This design was run with a modified .lib file in place of the original IHP SG13G2 PDK's. Gate delays, capacitances and power were changed (see the excerpt below), so these are not the results of the original IHP SG13G2. The PDK's .lef, .gds and wire RC files are unchanged.

## src/rtl/pipe_rca_addsub_pkg.sv

```systemverilog
// Shared definitions for the pipelined ripple-carry adder/subtractor:
// default geometry, stage-count derivation and configuration legality.
package pipe_rca_addsub_pkg;

  localparam int WIDTH_DEFAULT = 16;
  localparam int SEG_W_DEFAULT = 4;

  // Number of pipeline stages: one per SEG_W-bit segment of the operands.
  function automatic int calc_stages(input int width, input int seg_w);
    return (seg_w >= 1) ? (width / seg_w) : 1;
  endfunction

  // A legal geometry splits the word into whole, non-empty segments.
  function automatic bit cfg_ok(input int width, input int seg_w);
    return (seg_w >= 1) && (width >= seg_w) && ((width % seg_w) == 0);
  endfunction

  localparam int STAGES_DEFAULT = calc_stages(WIDTH_DEFAULT, SEG_W_DEFAULT);

endpackage

```

## src/rtl/fadd.sv

```systemverilog
// One-bit full adder cell shared across the arithmetic datapath.
module fadd (
  input  logic a,
  input  logic b,
  input  logic ci,
  output logic s,
  output logic co
);

  assign s  = a ^ b ^ ci;
  assign co = (a & b) | (ci & (a ^ b));

endmodule

```

## src/rtl/rca_seg.sv

```systemverilog
// SEG_W-bit combinational ripple chain of fadd cells. Besides the segment
// carry-out it exposes the carry into its top bit so the last segment of a
// word can form the signed-overflow flag.
module rca_seg
  import pipe_rca_addsub_pkg::*;
#(
  parameter int SEG_W = SEG_W_DEFAULT
) (
  input  logic [SEG_W-1:0] a,
  input  logic [SEG_W-1:0] b,
  input  logic             ci,
  output logic [SEG_W-1:0] s,
  output logic             co,
  output logic             c_msb_in
);

  // Per-bit carry nets keep the chain as separate signals rather than one
  // self-referencing vector.
  for (genvar i = 0; i < SEG_W; i++) begin : g_bit
    logic cin_b;
    logic cout_b;

    if (i == 0) begin : g_lsb
      assign cin_b = ci;
    end else begin : g_upper
      assign cin_b = g_bit[i-1].cout_b;
    end

    fadd u_fa (
      .a  (a[i]),
      .b  (b[i]),
      .ci (cin_b),
      .s  (s[i]),
      .co (cout_b)
    );
  end

  assign co       = g_bit[SEG_W-1].cout_b;
  assign c_msb_in = g_bit[SEG_W-1].cin_b;

endmodule

```

## src/rtl/pipe_rca_addsub.sv

```systemverilog
// Pipelined ripple-carry adder/subtractor. Stage k adds operand segment k
// and registers its carry for stage k+1; unconsumed operand bits ride along
// in skew registers and finished sum segments in deskew registers. A single
// global advance (adv) moves or freezes the whole pipe under backpressure.
module pipe_rca_addsub
  import pipe_rca_addsub_pkg::*;
#(
  parameter int WIDTH = WIDTH_DEFAULT,
  parameter int SEG_W = SEG_W_DEFAULT
) (
  input  logic             clk,
  input  logic             rst,
  input  logic             in_valid,
  output logic             in_ready,
  input  logic [WIDTH-1:0] x,
  input  logic [WIDTH-1:0] y,
  input  logic             c_in,
  input  logic             sub,
  output logic             out_valid,
  input  logic             out_ready,
  output logic [WIDTH-1:0] sum,
  output logic             c_out,
  output logic             ovf
);

  localparam int STAGES = calc_stages(WIDTH, SEG_W);

  if (!cfg_ok(WIDTH, SEG_W)) begin : g_bad_cfg
    $error("pipe_rca_addsub: WIDTH must be a positive multiple of SEG_W");
  end

  // The whole pipe moves together: it may advance whenever the output slot
  // is empty or being drained this cycle.
  logic adv;
  assign adv      = !out_valid || out_ready;
  assign in_ready = adv;

  // Subtraction is x + ~y + 1; c_in only matters for addition.
  logic [WIDTH-1:0] y_eff;
  logic             c0;
  assign y_eff = sub ? ~y : y;
  assign c0    = sub ? 1'b1 : c_in;

  for (genvar k = 0; k < STAGES; k++) begin : g_stage
    localparam int IN_W  = WIDTH - k * SEG_W;   // operand bits not yet consumed
    localparam int SUM_W = (k + 1) * SEG_W;     // sum bits produced so far

    logic             v_in;
    logic [IN_W-1:0]  a_in;
    logic [IN_W-1:0]  b_in;
    logic             ci;
    logic [SEG_W-1:0] s_seg;
    logic             co;
    logic             c_msb_in;
    logic [SUM_W-1:0] s_next;

    logic             v_q;
    logic             c_q;
    logic [SUM_W-1:0] s_q;

    if (k == 0) begin : g_first
      assign v_in   = in_valid;
      assign a_in   = x;
      assign b_in   = y_eff;
      assign ci     = c0;
      assign s_next = s_seg;
    end else begin : g_mid
      assign v_in   = g_stage[k-1].v_q;
      assign a_in   = g_stage[k-1].g_skew.x_q;
      assign b_in   = g_stage[k-1].g_skew.y_q;
      assign ci     = g_stage[k-1].c_q;
      assign s_next = {s_seg, g_stage[k-1].s_q};
    end

    rca_seg #(.SEG_W(SEG_W)) u_seg (
      .a        (a_in[SEG_W-1:0]),
      .b        (b_in[SEG_W-1:0]),
      .ci       (ci),
      .s        (s_seg),
      .co       (co),
      .c_msb_in (c_msb_in)
    );

    // Stage valid, carry and deskewed sum; data loads only with a real beat
    // so the output holds its last result through bubbles.
    // NOTE: sequential state uses non-blocking assignments so every stage
    // samples its predecessor's pre-edge value, giving a true shift.
    always_ff @(posedge clk) begin
      if (rst) begin
        v_q <= 1'b0;
        c_q <= 1'b0;
        s_q <= '0;
      end else if (adv) begin
        v_q <= v_in;
        if (v_in) begin
          c_q <= co;
          s_q <= s_next;
        end
      end
    end

    if (k < STAGES - 1) begin : g_skew
      logic [IN_W-SEG_W-1:0] x_q;
      logic [IN_W-SEG_W-1:0] y_q;

      // Carry the still-unused upper operand bits forward with the beat.
      // NOTE: skew registers are deliberately not reset; their contents are
      // only consumed alongside a stage valid bit, which is reset.
      always_ff @(posedge clk) begin
        if (adv && v_in) begin
          x_q <= a_in[IN_W-1:SEG_W];
          y_q <= b_in[IN_W-1:SEG_W];
        end
      end
    end

    if (k == STAGES - 1) begin : g_flag
      logic ovf_q;

      // Signed overflow from the carries into and out of the word's MSB.
      always_ff @(posedge clk) begin
        if (rst) begin
          ovf_q <= 1'b0;
        end else if (adv && v_in) begin
          ovf_q <= c_msb_in ^ co;
        end
      end
    end else begin : g_no_flag
      // The MSB carry of an inner segment has no meaning for the word.
      logic msb_unused;
      assign msb_unused = c_msb_in;
    end
  end

  assign out_valid = g_stage[STAGES-1].v_q;
  assign sum       = g_stage[STAGES-1].s_q;
  assign c_out     = g_stage[STAGES-1].c_q;
  assign ovf       = g_stage[STAGES-1].g_flag.ovf_q;

endmodule

```

## config.mk

```make
export PLATFORM = ihp-sg13g2
export DESIGN_NAME = pipe_rca_addsub
export DESIGN_NICKNAME = d
export VERILOG_FILES = /design/src/rtl/pipe_rca_addsub_pkg.sv /design/src/rtl/fadd.sv /design/src/rtl/rca_seg.sv /design/src/rtl/pipe_rca_addsub.sv
export SDC_FILE = /design/constraint.sdc
export NUM_CORES = 1
export LEC_CHECK = 0
export ABC_AREA = 1
export BUFFER_PORTS_ARGS = -buffer_cell sg13g2_buf_2
export CAP_MARGIN = 20
export CORE_MARGIN = 25
export CORE_UTILIZATION = 40
export CTS_BUF_LIST = sg13g2_buf_8
export CTS_CLUSTER_DIAMETER = 40
export DETAILED_ROUTE_END_ITERATION = 10
export GPL_TIMING_DRIVEN = 1
export HOLD_SLACK_MARGIN = 0.1
export LIB_FILES = /design/modified/sg13g2_stdcell_typ_1p20V_25C.lib
export SLEW_MARGIN = 20
export SYNTH_ARGS = -nofsm -noshare
export SYNTH_HDL_FRONTEND = slang
export SYNTH_HIERARCHICAL = 1
export SYNTH_SLANG_ARGS = --single-unit
```

## constraint.sdc

```tcl
create_clock -name clk -period 1.43 [get_ports clk]
set_input_delay 0.143 -clock clk [delete_from_list [all_inputs] [get_ports clk]]
set_output_delay 0.143 -clock clk [all_outputs]
set_load 0.005 [all_outputs]
```

## ihp-sg13g2_excerpts/config.mk

```make
# From ihp-sg13g2/config.mk (excerpt)
# The design's config.mk overrides what is set with ?=.
export DONT_USE_CELLS += \
sg13g2_lgcp_1 \
sg13g2_sighold \
sg13g2_slgcp_1 \
sg13g2_dfrbp_2
export IO_PLACER_V ?= Metal2
export IO_PLACER_H ?= Metal3
export MIN_ROUTING_LAYER    ?= Metal2
export MAX_ROUTING_LAYER    ?= Metal5
```

## ihp-sg13g2_excerpts/tech.lef

```lef
# From ihp-sg13g2/lef/sg13g2_tech.lef (excerpt)
LAYER Metal2
  TYPE ROUTING ;
  DIRECTION VERTICAL ;
  PITCH 0.48 ;
  WIDTH 0.20 ;
END Metal2
LAYER Metal3
  TYPE ROUTING ;
  DIRECTION HORIZONTAL ;
  PITCH 0.42 ;
  WIDTH 0.20 ;
END Metal3
LAYER Metal4
  TYPE ROUTING ;
  DIRECTION VERTICAL ;
  PITCH 0.48 ;
  WIDTH 0.20 ;
END Metal4
LAYER Metal5
  TYPE ROUTING ;
  DIRECTION HORIZONTAL ;
  PITCH 0.42 ;
  WIDTH 0.20 ;
END Metal5
# From ihp-sg13g2/lef/sg13g2_stdcell.lef (excerpt)
SITE CoreSite
  CLASS CORE ;
  SIZE 0.48 BY 3.78 ;
END CoreSite
```

## ihp-sg13g2_excerpts/setRC.tcl

```tcl
# From ihp-sg13g2/setRC.tcl (excerpt)
# Resistance in kohm and capacitance in pF, per um of wire. Final timing uses extracted values instead.
set_layer_rc -layer Metal2 -resistance 2.53519E-03 -capacitance 1.69121E-04
set_layer_rc -layer Metal3 -resistance 1.54329E-03 -capacitance 1.82832E-04
set_layer_rc -layer Metal4 -resistance 6.31424E-04 -capacitance 1.66454E-04
set_layer_rc -layer Metal5 -resistance 6.84051E-04 -capacitance 8.57431E-05
set_wire_rc -signal -resistance 2.07259E-03 -capacitance 1.73072E-04
set_wire_rc -clock -resistance 2.48603E-03 -capacitance 1.44812E-04
```

## ihp-sg13g2_excerpts/modified/cells.lib

```liberty
/* modified .lib: these are not the original PDK's values */
/* An excerpt, not the whole library; the values are the modified ones that the flow read. It holds,
   for a selection of cell families, the type with the most instances after synthesis (run 1). Some
   cells of the worst setup path after synthesis (run 1) are included. Some of that path's arcs have
   their delay table, with only the index points near the path's slews and loads. Of an arc's
   conditions, only those that set its delay on the path are kept. Further tables are examples, with
   their first few index points only. Everything else is left out. */
/* /design/modified/sg13g2_stdcell_typ_1p20V_25C.lib (modified) */
library (sg13g2_stdcell_typ_1p20V_25C) {
  delay_model : table_lookup;
  capacitive_load_unit (1,pf);
  leakage_power_unit : "1pW";
  time_unit : "1ns";
  voltage_unit : "1V";
  input_threshold_pct_fall : 50;
  input_threshold_pct_rise : 50;
  nom_voltage : 1.2;
  output_threshold_pct_fall : 50;
  output_threshold_pct_rise : 50;
  slew_lower_threshold_pct_fall : 20;
  slew_lower_threshold_pct_rise : 20;
  slew_upper_threshold_pct_fall : 80;
  slew_upper_threshold_pct_rise : 80;
  power_lut_template (POWER_7x7ds1) {
    variable_1 : input_transition_time;
    variable_2 : total_output_net_capacitance;
  }
  lu_table_template (TIMING_DELAY_7x7ds1) {
    variable_1 : input_net_transition;
    variable_2 : total_output_net_capacitance;
  }
  power_lut_template (passive_POWER_7x1ds1) {
    variable_1 : input_transition_time;
  }
  cell (sg13g2_a21o_1) {
    area : 12.7008;
    cell_leakage_power : 364.081;
    pin (X) {
      direction : "output";
      function : "((A1*A2)+B1)";
      timing () {
        related_pin : "A1";
        timing_sense : positive_unate;
        timing_type : combinational;
        cell_rise (TIMING_DELAY_7x7ds1) {
          index_1 ("0.0186, 0.0966, 0.174");
          index_2 ("0.001, 0.0234");
          values ( \
            "0.0767303, 0.143887", \
            "0.110811, 0.178086", \
            "0.134964, 0.203306" \
          );
        }
      }
    }
    pin (A1) {
      direction : "input";
      capacitance : 0.00358721;
    }
    pin (A2) {
      direction : "input";
      capacitance : 0.00370569;
    }
    pin (B1) {
      direction : "input";
      capacitance : 0.00347375;
    }
  }
  cell (sg13g2_buf_2) {
    area : 9.072;
    cell_leakage_power : 455.678;
    pin (X) {
      direction : "output";
      function : "A";
    }
    pin (A) {
      direction : "input";
      capacitance : 0.00298596;
    }
  }
  cell (sg13g2_buf_4) {
    area : 14.5152;
    pin (X) {
      direction : "output";
      function : "A";
      timing () {
        related_pin : "A";
        timing_sense : positive_unate;
        timing_type : combinational;
        cell_rise (TIMING_DELAY_7x7ds1) {
          index_1 ("0.0186, 0.0966, 0.174");
          index_2 ("0.001, 0.0936, 0.156");
          values ( \
            "0.0680282, 0.140613, 0.182874", \
            "0.10806, 0.18178, 0.223821", \
            "0.136386, 0.212481, 0.25436" \
          );
        }
      }
    }
    pin (A) {
      direction : "input";
      capacitance : 0.00422045;
    }
  }
  cell (sg13g2_dfrbpq_1) {
    area : 48.9888;
    cell_leakage_power : 1250.76;
    pin (Q) {
      direction : "output";
      function : "IQ";
      timing () {
        related_pin : "CLK";
        timing_sense : non_unate;
        timing_type : rising_edge;
        cell_rise (TIMING_DELAY_7x7ds1) {
          index_1 ("0.0186, 0.0966");
          index_2 ("0.001, 0.0234, 0.039");
          values ( \
            "0.186011, 0.263652, 0.315198", \
            "0.230721, 0.309045, 0.360729" \
          );
        }
      }
    }
    pin (CLK) {
      direction : "input";
      capacitance : 0.00265889;
      internal_power () {
        rise_power (passive_POWER_7x1ds1) {
          index_1 ("0.0186, 0.0966, 0.174");
          values ( \
            "0.017233, 0.0166304, 0.0166716" \
          );
        }
      }
    }
    pin (D) {
      direction : "input";
      capacitance : 0.00136284;
    }
    pin (RESET_B) {
      direction : "input";
      capacitance : 0.00488319;
    }
    ff (IQ,IQN) {
      clear : "RESET_B'";
      clocked_on : "CLK";
      next_state : "D";
    }
  }
  cell (sg13g2_inv_1) {
    area : 5.4432;
    cell_leakage_power : 155.618;
    pin (Y) {
      direction : "output";
      function : "!(A)";
      timing () {
        related_pin : "A";
        timing_sense : negative_unate;
        timing_type : combinational;
        cell_rise (TIMING_DELAY_7x7ds1) {
          index_1 ("0.0186, 0.0966");
          index_2 ("0.001, 0.0234, 0.039");
          values ( \
            "0.0135727, 0.056032, 0.0845704", \
            "0.02629, 0.0840701, 0.113746" \
          );
        }
      }
      internal_power () {
        related_pin : "A";
        rise_power (POWER_7x7ds1) {
          index_1 ("0.0186, 0.0966");
          index_2 ("0.001, 0.0234, 0.039");
          values ( \
            "0.00256605, 0.00329978, 0.00328969", \
            "0.00256528, 0.00289134, 0.00302089" \
          );
        }
      }
    }
    pin (A) {
      direction : "input";
      capacitance : 0.00361299;
    }
  }
  cell (sg13g2_nand2_1) {
    area : 7.2576;
    cell_leakage_power : 195.802;
    pin (Y) {
      direction : "output";
      function : "!(A*B)";
      internal_power () {
        related_pin : "B";
        rise_power (POWER_7x7ds1) {
          index_1 ("0.0186, 0.0966, 0.174");
          index_2 ("0.001, 0.0234, 0.039");
          values ( \
            "0.00345267, 0.00371381, 0.00367013", \
            "0.00318265, 0.00347287, 0.00348206", \
            "0.00338857, 0.00336371, 0.0034294" \
          );
        }
      }
    }
    pin (A) {
      direction : "input";
      capacitance : 0.00343426;
    }
    pin (B) {
      direction : "input";
      capacitance : 0.00354396;
    }
  }
  cell (sg13g2_nand2_2) {
    area : 10.8864;
    pin (Y) {
      direction : "output";
      function : "!(A*B)";
      timing () {
        related_pin : "B";
        timing_sense : negative_unate;
        timing_type : combinational;
        cell_rise (TIMING_DELAY_7x7ds1) {
          index_1 ("0.0186, 0.0966");
          index_2 ("0.001, 0.0468, 0.078");
          values ( \
            "0.0184595, 0.0677435, 0.100338", \
            "0.0365795, 0.100128, 0.133717" \
          );
        }
      }
    }
    pin (A) {
      direction : "input";
      capacitance : 0.00665403;
    }
    pin (B) {
      direction : "input";
      capacitance : 0.00679862;
    }
  }
  cell (sg13g2_nor2b_1) {
    area : 9.072;
    cell_leakage_power : 328.25;
    pin (Y) {
      direction : "output";
      function : "!(A+!B_N)";
      timing () {
        related_pin : "A";
        timing_sense : negative_unate;
        timing_type : combinational;
        cell_fall (TIMING_DELAY_7x7ds1) {
          index_1 ("0.0186, 0.0966");
          index_2 ("0.001, 0.0234");
          values ( \
            "0.0181479, 0.0611814", \
            "0.0357557, 0.099424" \
          );
        }
      }
    }
    pin (A) {
      direction : "input";
      capacitance : 0.00339124;
    }
    pin (B_N) {
      direction : "input";
      capacitance : 0.00262848;
    }
  }
  cell (sg13g2_o21ai_1) {
    area : 9.072;
    cell_leakage_power : 145.636;
    pin (Y) {
      direction : "output";
      function : "!((A1+A2)*B1)";
      timing () {
        related_pin : "A2";
        timing_sense : negative_unate;
        timing_type : combinational;
        cell_rise (TIMING_DELAY_7x7ds1) {
          index_1 ("0.0186, 0.0966");
          index_2 ("0.001, 0.0234");
          values ( \
            "0.0421083, 0.155782", \
            "0.0632861, 0.181434" \
          );
        }
      }
    }
    pin (A1) {
      direction : "input";
      capacitance : 0.00458531;
    }
    pin (A2) {
      direction : "input";
      capacitance : 0.00454322;
    }
    pin (B1) {
      direction : "input";
      capacitance : 0.0043651;
    }
  }
  cell (sg13g2_or2_1) {
    area : 9.072;
    cell_leakage_power : 241.28;
    pin (X) {
      direction : "output";
      function : "(A+B)";
      timing () {
        related_pin : "A";
        timing_sense : positive_unate;
        timing_type : combinational;
        cell_rise (TIMING_DELAY_7x7ds1) {
          index_1 ("0.0186, 0.0966, 0.174");
          index_2 ("0.001, 0.0234");
          values ( \
            "0.0586214, 0.127235", \
            "0.0972716, 0.166429", \
            "0.122197, 0.192259" \
          );
        }
      }
    }
    pin (A) {
      direction : "input";
      capacitance : 0.00283906;
    }
    pin (B) {
      direction : "input";
      capacitance : 0.00264169;
    }
  }
  cell (sg13g2_tiehi) {
    area : 7.2576;
    cell_leakage_power : 87.0991;
    pin (L_HI) {
      direction : "output";
      function : "1";
    }
  }
  cell (sg13g2_xor2_1) {
    area : 14.5152;
    cell_leakage_power : 227.325;
    pin (X) {
      direction : "output";
      function : "(A^B)";
      timing () {
        related_pin : "A";
        timing_sense : positive_unate;
        timing_type : combinational;
        when : "!B";
        cell_rise (TIMING_DELAY_7x7ds1) {
          index_1 ("0.0186, 0.0966, 0.174");
          index_2 ("0.0234, 0.039, 0.0648");
          values ( \
            "0.197414, 0.284247, 0.427243", \
            "0.232156, 0.319204, 0.462344", \
            "0.255463, 0.34234, 0.485633" \
          );
        }
      }
    }
    pin (A) {
      direction : "input";
      capacitance : 0.00769866;
    }
    pin (B) {
      direction : "input";
      capacitance : 0.00688172;
    }
  }
}
```

# results with the modified .lib
# Cells and area after synthesis (run 1), for the excerpt's cell types
[synth_cell_usage]
columns = ["cell_type", "count", "area_um2"]
rows = [
  ["nand2_1", 196, 1422.5],
  ["inv_1", 114, 620.5],
  ["dfrbpq_1", 97, 4751.9],
  ["o21ai_1", 55, 499.0],
  ["nor2b_1", 44, 399.2],
  ["nand2_2", 36, 391.9],
  ["xor2_1", 16, 232.2],
  ["buf_2", 14, 127.0],
  ["buf_4", 6, 87.1],
  ["a21o_1", 1, 12.7],
  ["or2_1", 1, 9.1],
  ["tiehi", 1, 7.3],
  ["types not in the excerpt (7)", 141, 1342.7],
  ["all cells", 722, 9903.0],
]

# Cell delays on the worst setup path before layout (run 1)
# Ideal clock, no wire load.
[synth_path_start]
path_type = "input port to flip-flop"
port_arrival_ns = 0.1430
[synth_path_arcs]
columns = ["cell_type", "arc", "edge_in_out", "input_transition_ns", "fanout", "output_load_pF", "cell_delay_ns"]
rows = [
  ["buf_4", "A->X", "rise->rise", 0.0000, 8, 0.0645, 0.1080],
  ["buf_8", "A->X", "rise->rise", 0.0758, 10, 0.0721, 0.1073],
  ["xor2_1", "A->X", "rise->rise", 0.0487, 3, 0.0252, 0.2206],
  ["inv_4", "A->Y", "rise->fall", 0.2240, 2, 0.0099, 0.0364],
  ["nand2_2", "B->Y", "fall->rise", 0.0280, 2, 0.0072, 0.0275],
  ["inv_1", "A->Y", "rise->fall", 0.0222, 1, 0.0043, 0.0189],
  ["o21ai_1", "A2->Y", "fall->rise", 0.0136, 2, 0.0074, 0.0730],
  ["inv_1", "A->Y", "rise->fall", 0.0782, 2, 0.0079, 0.0378],
  ["o21ai_1", "A1->Y", "fall->rise", 0.0273, 2, 0.0074, 0.0826],
  ["inv_1", "A->Y", "rise->fall", 0.0784, 2, 0.0079, 0.0378],
  ["o21ai_1", "A1->Y", "fall->rise", 0.0273, 2, 0.0074, 0.0826],
  ["inv_1", "A->Y", "rise->fall", 0.0784, 2, 0.0079, 0.0378],
  ["nand3_1", "B->Y", "fall->rise", 0.0273, 1, 0.0037, 0.0303],
  ["nand2_1", "B->Y", "rise->fall", 0.0297, 1, 0.0036, 0.0370],
  ["inv_1", "A->Y", "fall->rise", 0.0260, 1, 0.0037, 0.0201],
  ["nand3_1", "B->Y", "rise->fall", 0.0164, 1, 0.0034, 0.0502],
  ["nand2_1", "A->Y", "fall->rise", 0.0411, 1, 0.0035, 0.0274],
  ["nor2b_1", "A->Y", "rise->fall", 0.0268, 1, 0.0014, 0.0208],
]
[synth_path_end]
arrival_time_ns = 1.1992
required_ns = 1.2916
setup_slack_ns = 0.0924

# results with the modified .lib
==> run_results.csv, run 1 <==
group,metric,value,unit
synthesis,synth_seq_cells,97,
timing,worstMarginPinSlew,275.0,ps
synthesis,yosys.area_share.xor_xnor,2.345,%
finish,diodes,0,
finish,fin_util,49.09,%
grt,grt_antenna_before_repair,0,
synthesis,synth_area_per_cell,13.72,um^2
grt,grt_pass1_vias,4349,
timing,finalSetupViolCount,0,
floorplan,initial_core_util,40.83,%
worst_setup_path,crit_required,1530,ps
synthesis,synthMuxAreaShare,0,%
clocking,clk_pin_slew_worst_paths,30,ps
floorplan,tap_cells,0,
clocking,cts_tree,"built",
floorplan,die_h,207.3,um
grt,grt_usage,4.670,%
synthesis,syn_area,9903,um^2
synthesis,yosysSeqAreaShare,47.98,%
routing,post_drt_wl_per_cell,14.89,um
worst_hold_path,min_path_type,"in -> reg",
placed_design,gp_congestion,0.4993,
placed_design,dpl.hpwl,11080,um
worst_setup_path,r2r-start,"g_stage[2].g_skew.y_q[0]",
routing,viasPerCell,4.463,
routing,postRouteAntennaNets,0,
timing,finalCritPeriodShare,86.98,%
worst_setup_path,endpoint_kind,"register",
synthesis,synth_compound_area_share,5.167,%
timing,slew_violations,0,
worst_hold_path,worstHoldStart,"y[7]",
run,maxCapViolations,0,
floorplan,pin_count,58,
synthesis,synthSimpleGateAreaFrac,31.48,%
timing,clock_skew,3.234,ps
floorplan,die_area,42990,um^2
clocking,postCtsSetupRepairBufs,0,
timing,drv_fanout,1,
clocking,root_buffer,"buf_8",
power,irDropWorstVdd,23.57,mV
floorplan,core_area,24250,um^2
clocking,clk_latency,230,ps
finish,mostFrequentLayoutCell,"nand2_1",
run_status,outcome,"finished with violations",
timing,slew_headroom,89.03,%
finish,nFillCells,1528,
synthesis,ys_warn_count,23,
floorplan,num_rows,41,
worst_setup_path,r2r_end,"ovf",
worst_setup_path,crit_top_cell,"inv_1",
synthesis,synth_cells,722,
clocking,cts.sinks,97,
grt,grt_max_degree,17,
routing,drc,0,
timing,hold_viol,0,
finish,drive_gt1_share,15.48,%
worst_setup_path,path_cells,"inv_4 -> nand2_2 -> inv_1 -> o21ai_1 -> inv_1 -> o21ai_1 -> inv_1 -> o21ai_1 -> inv_1 -> o21ai_1 -> inv_1 -> nand2_1 -> nand2_1 -> nor2_1 -> nor2_1",
timing,max_freq,804.0,MHz
timing,rsz0062_at_grt,"false",
timing,setup_tns,0,ps
routing,dr.pass1.iters,4,
worst_hold_path,min_to,"g_stage[0].g_skew.y_q[3]",
finish,mostFrequentLayoutCells,"nand2_1, inv_1, dfrbpq_1, tiehi, nand3_1",
worst_setup_path,reg2reg_depth,15,
worst_setup_path,cpPeakStageDelay,300,ps
clocking,clock_path_buffers,2,
placed_design,io_buffers,57,
power,p_per_area,823.3,nW/um^2
worst_setup_path,worstSetupPathType,"reg -> reg",
synthesis,synth_cell_types,19,
worst_setup_path,cpMaxStageDelayCell,"dfrbpq_1",
clocking,cts_buffers,17,
routing,routed_wl,14040,um
worst_setup_path,rrSetupSlack,190,ps
worst_hold_path,worstHoldPathCells,4,
power,p_total,0.009802,W
worst_setup_path,crit_fanout,4,
power,leakagePower,1343,nW
run_status,violations,"max-fanout violations",
routing,via_count,4209,
worst_setup_path,cp_data_arrival_time,1340,ps
grt,grt_pass1_wl,23400,um
routing,drt-initial-drc-count,142,
synthesis,synth_comb_area_leader,"simple AND/OR/NAND/NOR gates",
clocking,htree_num_levels,4,
clocking,cts-resized-gates,0,
grt,grt_overflow,0,
finish,syn_to_final_growth,20.23,%
floorplan,fp.dieW,207.3,um
worst_setup_path,cp-start-kind,"register",
timing,fin_crit,1244,ps
finish,fin_nets,968,
cells in the mapped netlist:
master / n / area share (%)
nand2_1: 196 / 14
inv_1: 114 / 6.3
dfrbpq_1: 97 / 48
nand3_1: 76 / 7.0
o21ai_1: 55 / 5.0
nor2b_1: 44 / 4.0
nand2_2: 36 / 4.0
nand2b_1: 21 / 1.9
inv_4: 17 / 1.9
inv_2: 16 / 1.2
xor2_1: 16 / 2.3
buf_2: 14 / 1.3
buf_4: 6 / 0.88
buf_8: 5 / 1.2
buf_1: 4 / 0.29
nor2_1: 2 / 0.15
a21o_1: 1 / 0.13
or2_1: 1 / 0.092
tiehi: 1 / 0.073
stage by stage:
step | hold slack [ps] | instance area [um^2] | setup WS, ps | std cells
6_report | 115.5 | 11910 | 186.2 | 943
5_1_grt | 101.6 | 11910 | 55.77 | 943
4_1_cts | 100.9 | 11910 | 182.4 | 943
3_5_place_dp | 297.9 | 11080 | 88.92 | 890
3_3_place_gp | 295.7 | 11080 | 121.6 | 890
2_1_floorplan | 233.1 | 10600 | 92.43 | 818
sequential cells by signal (all words and copies together) (netlist names):
register / flops
g_stage.v_q: 3
g_stage.g_skew.y_q: 24
ovf: 1
g_stage.c_q: 3
out_valid: 1
g_stage.g_skew.x_q: 24
sum: 16
c_out: 1
g_stage.s_q: 24
report_power, final:
group,switching [W],internal (W),total [W]
Clock,0.000703,0.00152,0.00222
Sequential,0.000160,0.00623,0.00639
Combinational,0.000535,0.000652,0.00119
cells by family (layout without fill, tap and decap cells):
family,Yosys count,count (layout)
flops,97,97
xor+xnor,16,16
buf+inv,176,301
compound gates,56,56
simple gates,376,376
other cells,1,97
timing repair:
item	4_1_cts	5_1_grt
endpoints found under the hold margin	21	0
endpoints found under the setup margin	0	0
hold buffers	21	0
how the worst max path moves through the flow:
| stage | from | endpoint | slack, ps | cells past startpoint |
|---|---|---|---|---|
| 3_3_place_gp | sub | g_stage[0].s_q[3] | 120 | 17 |
| 3_5_place_dp | sub | g_stage[0].s_q[3] | 90 | 17 |
| 5_1_grt | g_stage[2].g_skew.y_q[0] | ovf | 60 | 15 |
| 6_report | g_stage[2].g_skew.y_q[0] | ovf | 190 | 15 |
| 2_1_floorplan | sub | g_stage[0].s_q[3] | 90 | 18 |
| 4_1_cts | g_stage[2].g_skew.y_q[0] | ovf | 180 | 15 |
area by class of cell:
cell class	instances	area [um^2]	share of cell area, %
tie cells	97	704.0	5.913
clock inverters	15	81.65	0.6858
multi-input cells	448	3861	32.43
inverters	147	921.7	7.742
clock buffers	17	401.0	3.368
repair buffers	122	1185	9.951
flip-flops and latches	97	4752	39.91
layer usage:
metal	global-route usage (%)	vias to the layer above	routed length, um
Metal5	0	-	12
Metal4	0	4	93
Metal3	7.996	17	6464
Metal2	10.98	1616	7473
Metal1	-	2572	-
worst max-delay path, delay by kind of cell, from the launching register on:
| kind | cells | cell delay, ps |
|---|---|---|
| buf+inv | 6 | 220 |
| simple gates | 5 | 180 |
| flops | 1 | 300 |
| compound gates | 4 | 400 |
(Power assumes the default switching activity.)
==> run 2: changes to the inputs <==
--- a/config.mk
+++ b/config.mk
@@ -6,13 +6,12 @@
 export NUM_CORES = 1
 export LEC_CHECK = 0
 export ABC_AREA = 1
-export BUFFER_PORTS_ARGS = -buffer_cell sg13g2_buf_2
 export CAP_MARGIN = 20
 export CORE_MARGIN = 25
 export CORE_UTILIZATION = 40
-export CTS_BUF_LIST = sg13g2_buf_8
 export CTS_CLUSTER_DIAMETER = 40
 export DETAILED_ROUTE_END_ITERATION = 10
+export DONT_BUFFER_PORTS = 1
 export GPL_TIMING_DRIVEN = 1
 export HOLD_SLACK_MARGIN = 0.1
 export LIB_FILES = /design/modified/sg13g2_stdcell_typ_1p20V_25C.lib
# results with the modified .lib
==> run_results.csv, run 2 (synthesized netlist as in run 1, its figures left out) <==
group,metric,value,unit
finish,mostFrequentLayoutCells,"nand2_1, inv_1, dfrbpq_1, tiehi, nand3_1",
routing,routed_wl,14590,um
routing,dr.pass1.iters,5,
placed_design,placed_cells,833,
clocking,cts_tree,"built",
clocking,clock_path_buffers,2,
floorplan,core_area,24250,um^2
worst_setup_path,cpMaxStageDelayCell,"dfrbpq_1",
worst_setup_path,reg2reg_depth,15,
routing,wl_metal4,129,um
floorplan,initial_core_util,40.83,%
run_status,outcome,"finished with violations",
clocking,clk_pin_slew_worst_paths,30,ps
floorplan,die_h,207.3,um
routing,wl_metal2,7926,um
floorplan,die_area,42990,um^2
worst_setup_path,crit_required,1600,ps
timing,rsz0062_at_grt,"false",
clocking,root_buffer,"buf_8",
routing,drt-initial-drc-count,147,
power,leakagePower,1352,nW
worst_setup_path,cp_top_family,"compound AO/OA/AOI/OAI gates",
worst_setup_path,crit_fanout,4,
worst_setup_path,critPathCapture,"ovf",
worst_setup_path,cp_data_arrival_time,1400,ps
power,pwr-share-seq,55.0,%
worst_setup_path,r2r-start,"g_stage[2].g_skew.y_q[0]",
worst_setup_path,crit_cells,15,
power,p_sw_share,13.29,%
timing,finalSetupViolCount,0,
timing,finalCritPeriodShare,85.75,%
routing,wl_metal3,6536,um
finish,drive_gt1_share,11.45,%
routing,viasPerCell,4.600,
placed_design,dpl.hpwl,11190,um
finish,diodes,0,
worst_setup_path,worstSetupPathType,"reg -> reg",
finish,mostFrequentLayoutCell,"nand2_1",
timing,hold_viol,0,
timing,slew_headroom,90.16,%
clocking,htree_num_levels,4,
grt,grt_pass1_vias,4376,
placed_design,io_buffers,0,
worst_setup_path,endpoint_kind,"register",
finish,syn_to_final_growth,22.85,%
clocking,clk_latency,310,ps
worst_setup_path,crit_start,"g_stage[2].g_skew.y_q[0]",
power,p_total,0.01165,W
timing,clock_skew,6.619,ps
clocking,cts-resized-gates,0,
routing,postRouteAntennaNets,0,
grt,grt_antenna_before_repair,0,
power,comb_power_share,10.4,%
clocking,postCtsSetupRepairBufs,0,
worst_setup_path,rrSetupSlack,200,ps
run_status,violations,"max-fanout violations",
run,maxCapViolations,0,
worst_setup_path,crit_top_cell,"inv_1",
power,p_sw,0.001548,W
timing,drv_fanout,1,
clocking,cts.sinks,97,
worst_setup_path,cp_num_buf_inv,6,
timing,fin_crit,1226,ps
routing,drc,0,
worst_setup_path,cp-start-kind,"register",
floorplan,tap_cells,0,
timing,max_freq,815.5,MHz
finish,top_regs,"g_stage.g_skew.x_q: 24 flops, g_stage.g_skew.y_q: 24 flops, g_stage.s_q: 24 flops",
placed_design,gp_congestion,0.4956,
floorplan,num_rows,41,
timing,setup_tns,0,ps
floorplan,fp.dieW,207.3,um
routing,post_drt_wl_per_cell,16.07,um
power,p_int,0.01010,W
worst_hold_path,worstHoldPathCells,7,
finish,fin_nets,933,
grt,grt_overflow,0,
floorplan,pin_count,58,
worst_hold_path,min_path_type,"in -> reg",
clocking,cts_buffers,17,
worst_setup_path,r2r_end,"ovf",
routing,via_count,4177,
power,clock_power_share,34.6,%
timing,slew_violations,0,
grt,grt_usage,4.829,%
grt,grt_max_degree,18,
worst_setup_path,path_cells,"inv_4 -> nand2_2 -> inv_1 -> o21ai_1 -> inv_1 -> o21ai_1 -> inv_1 -> o21ai_1 -> inv_1 -> o21ai_1 -> inv_1 -> nand2_1 -> nand2_1 -> nor2_1 -> nor2_1",
power,irDropWorstVdd,31.07,mV
clocking,hold_buffers,43,
timing,worstMarginPinSlew,246.8,ps
worst_setup_path,cpPeakStageDelay,300,ps
power,p_per_area,957.5,nW/um^2
finish,finalNonFillerCells,908,
grt,grt_pass1_wl,24000,um
run 2: changes by cell type in the layout (fill, tap and decap cells not counted):
cell / before / now
buf_16: 0 / 16
buf_2: 60 / 17
inv_1: 129 / 114
dlygate4sd3_1: 21 / 43
buf_8: 17 / 2
run 2: per-layer routing:
layer	vias up	part of all wire (%)	track usage, %
Metal1	2504	-	-
Metal2	1649	54	11.51
Metal3	24	45	8.150
Metal4	0	0.88	0
Metal5	-	0	0
run 2: how the worst min path moves through the flow:
stage / to / from
6_report: g_stage[0].s_q[2] / x[2]
5_1_grt: g_stage[0].s_q[2] / x[2]
4_1_cts: g_stage[0].s_q[3] / x[3]
3_5_place_dp: g_stage[0].g_skew.x_q[10] / x[14]
3_3_place_gp: g_stage[0].g_skew.x_q[10] / x[14]
2_1_floorplan: g_stage[0].g_skew.x_q[10] / x[14]
run 2: power groups by stage:
stage	Combinational [W]	Sequential, W	Clock (W)
finish	0.00122	0.00640	0.00403
global route	0.00135	0.00643	0.00421
CTS	0.00122	0.00641	0.00411
detailed placement	0.00106	0.00646	0
global placement	0.00104	0.00645	0
floorplan	0.000966	0.00642	0
run 2: metrics by stage:
stage | utilization, % | hold slack, ps | setup WS [ps] | area [um^2]
2_1_floorplan | - | 233.1 | 92.43 | 10600
3_3_place_gp | 43.62 | 236.9 | 233.7 | 10580
3_5_place_dp | 43.62 | 237.4 | 204.8 | 10580
4_1_cts | 50.16 | 103.3 | 199.8 | 12170
5_1_grt | 50.16 | 100.4 | 104.4 | 12170
6_report | 50.16 | 114.8 | 203.7 | 12170
run 2: worst reg2reg max path, stage by stage, from the launching register on:
cell	delay, ps
dfrbpq_1	300
inv_4	30
nand2_2	30
inv_1	20
o21ai_1	80
inv_1	40
o21ai_1	90
inv_1	40
o21ai_1	130
inv_1	50
o21ai_1	90
inv_1	40
nand2_1	30
nand2_1	40
nor2_1	50
nor2_1	40
run 2: layout make-up:
cell class / count / area (um^2)
Fill cell: 1495 / 12090
Sequential cell: 97 / 4752
Multi-Input combinational cell: 448 / 3861
Timing Repair Buffer: 87 / 1041
Inverter: 147 / 921.7
Clock buffer: 32 / 885.4
Tie cell: 97 / 704.0
==> run 3: changes to the inputs <==
--- a/config.mk
+++ b/config.mk
@@ -8,13 +8,14 @@
 export ABC_AREA = 1
 export CAP_MARGIN = 20
 export CORE_MARGIN = 25
-export CORE_UTILIZATION = 40
+export CORE_UTILIZATION = 53
 export CTS_CLUSTER_DIAMETER = 40
 export DETAILED_ROUTE_END_ITERATION = 10
 export DONT_BUFFER_PORTS = 1
 export GPL_TIMING_DRIVEN = 1
 export HOLD_SLACK_MARGIN = 0.1
 export LIB_FILES = /design/modified/sg13g2_stdcell_typ_1p20V_25C.lib
+export PLACE_DENSITY = 0.74
 export SLEW_MARGIN = 20
 export SYNTH_ARGS = -nofsm -noshare
 export SYNTH_HDL_FRONTEND = slang
# results with the modified .lib
==> run_results.csv, run 3 (synthesized netlist as in run 1, its figures left out) <==
group,metric,value,unit
run_status,outcome,"finished with violations",
run_status,violations,"max-fanout violations",
routing,via_count,4508,
worst_setup_path,cp_num_buf_inv,8,
power,p_per_area,846.3,nW/um^2
worst_setup_path,worstSetupPathType,"in -> reg",
grt,grt_pass1_wl,26900,um
floorplan,core_area,17970,um^2
placed_design,gp_congestion,0.4873,
finish,top_regs,"g_stage.g_skew.x_q: 24 flops, g_stage.g_skew.y_q: 24 flops, g_stage.s_q: 24 flops",
placed_design,dpl.hpwl,12010,um
timing,slew_violations,0,
worst_hold_path,min_to,"g_stage[0].c_q",
clocking,cts_tree,"built",
finish,finalNonFillerCells,924,
finish,regArea,4752,um^2
worst_setup_path,r2r_end,"g_stage[0].s_q[2]",
timing,drv_fanout,1,
floorplan,die_area,34850,um^2
clocking,clk_latency,350,ps
grt,grt_pass1_vias,4668,
clocking,htree_num_levels,4,
clocking,clock_path_buffers,2,
timing,slew_headroom,89.44,%
floorplan,initial_core_util,55.10,%
power,irDropWorstVdd,16.95,mV
worst_setup_path,rrSetupSlack,120,ps
worst_setup_path,crit_fanout,3,
floorplan,tap_cells,0,
routing,wl_metal4,357,um
worst_setup_path,cpPeakStageDelay,380,ps
finish,fin_nets,949,
routing,routed_wl,16080,um
worst_setup_path,cp_top_family,"buffers and inverters",
grt,grt_antenna_before_repair,0,
worst_setup_path,cpMaxStageDelayCell,"dlygate4sd3_1",
timing,max_freq,732.8,MHz
grt,grt_usage,6.544,%
routing,top_layer,"Metal4",
routing,post_drt_wl_per_cell,17.40,um
finish,drive_gt1_share,11.26,%
power,leakagePower,789.7,nW
placed_design,placed_cells,835,
run,maxCapViolations,0,
placed_design,io_buffers,0,
worst_setup_path,endpoint_kind,"register",
timing,finalSetupViolCount,0,
worst_setup_path,crit_top_cell,"inv_1",
timing,setup_tns,0,ps
floorplan,fp.dieW,186.7,um
routing,wl_metal3,6442,um
clocking,cts.sinks,97,
grt,grt_overflow,0,
routing,viasPerCell,4.879,
worst_setup_path,r2r-start,"out_valid",
timing,finalCritPeriodShare,95.42,%
timing,hold_viol,0,
floorplan,pin_count,58,
routing,drc,0,
floorplan,num_rows,35,
timing,clock_skew,13.04,ps
finish,multi_input_area,3861,um^2
clocking,root_buffer,"buf_4",
floorplan,die_h,186.7,um
worst_setup_path,cp-start-kind,"primary input",
grt,grt_max_degree,18,
finish,mostFrequentLayoutCells,"nand2_1, inv_1, dfrbpq_1, tiehi, nand3_1",
routing,drt-initial-drc-count,186,
worst_setup_path,path_cells,"dlygate4sd3_1 -> inv_2 -> nand2_2 -> inv_1 -> o21ai_1 -> inv_1 -> o21ai_1 -> inv_1 -> o21ai_1 -> inv_1 -> nand3_1 -> nand2_1 -> dlygate4sd3_1 -> inv_1 -> nand3_1 -> nand2_1 -> nor2b_1",
worst_setup_path,crit_required,1650,ps
worst_setup_path,cp_data_arrival_time,1580,ps
routing,dr.pass1.iters,4,
clocking,clk_pin_slew_worst_paths,40,ps
timing,worstMarginPinSlew,264.9,ps
timing,rsz0062_at_grt,"false",
clocking,cts_buffers,17,
worst_setup_path,reg2reg_depth,8,
worst_hold_path,worstHoldStart,"x[2]",
finish,nFillCells,908,
finish,syn_to_final_growth,21.42,%
timing,fin_crit,1365,ps
routing,wl_metal2,9276,um
worst_hold_path,worstHoldPathCells,8,
worst_hold_path,min_path_type,"in -> reg",
finish,diodes,0,
finish,mostFrequentLayoutCell,"nand2_1",
routing,postRouteAntennaNets,0,
run 3: cell type report:
class	instances	share of cell area, %
multi-input cells	448	32.11
tie cells	97	5.855
clock buffers	32	4.391
inverters	147	7.666
repair buffers	103	10.46
flip-flops and latches	97	39.52
run 3: where the power goes:
| group | internal (W) | switching (W) |
|---|---|---|
| clock | 0.00177 | 0.000709 |
| combinational | 0.000737 | 0.000566 |
| sequential | 0.00623 | 0.000170 |
run 3: worst reg2reg max path, stage by stage, from the launching register on:
cell           delay, ps
dfrbpq_1             260
nand2_2               70
buf_2                120
buf_1                120
buf_1                130
nand3_1               40
dlygate4sd3_1        350
nand2_1               40
nor2b_1               40
run 3: through the flow:
stage | power, W | setup slack, ps | utilization, % | hold slack (ps) | instance area, um^2
final | 0.01018 | 65.46 | 66.91 | 137.1 | 12020
after CTS | 0.01021 | 56.46 | 66.78 | 123.5 | 12000
after global placement | 0.007472 | 244.4 | 58.85 | 236.9 | 10580
after detailed placement | 0.007529 | 185.2 | 58.85 | 237.9 | 10580
after global routing | 0.01049 | 13.10 | 66.91 | 126.2 | 12020
after floorplan | 0.007383 | 92.43 | - | 233.1 | 10600
run 3: worst max path at each step:
stage	from	end	slack, ps	cells past startpoint
floorplan	sub	g_stage[0].s_q[3]	90	18
global placement	g_stage[2].g_skew.y_q[0]	ovf	240	15
detailed placement	sub	g_stage[0].c_q	190	15
CTS	out_valid	g_stage[0].s_q[2]	60	8
global route	x[0]	g_stage[0].s_q[3]	10	17
finish	x[0]	g_stage[0].s_q[3]	70	17
run 3: what timing repair did:
item                                    in CTS  in global routing
setup buffers                                0                  2
gates resized for setup                      0                  2
endpoints found under the setup margin       0                  3
endpoints found under the hold margin       51                  0
hold buffers                                55                  0
run 3: routing by layer:
metal / track usage, % / up-vias
Metal3: 9.543 / 82
Metal2: 17.55 / 1882
Metal4: 0 / 0
Metal1: - / 2544
Metal5: 0 / -
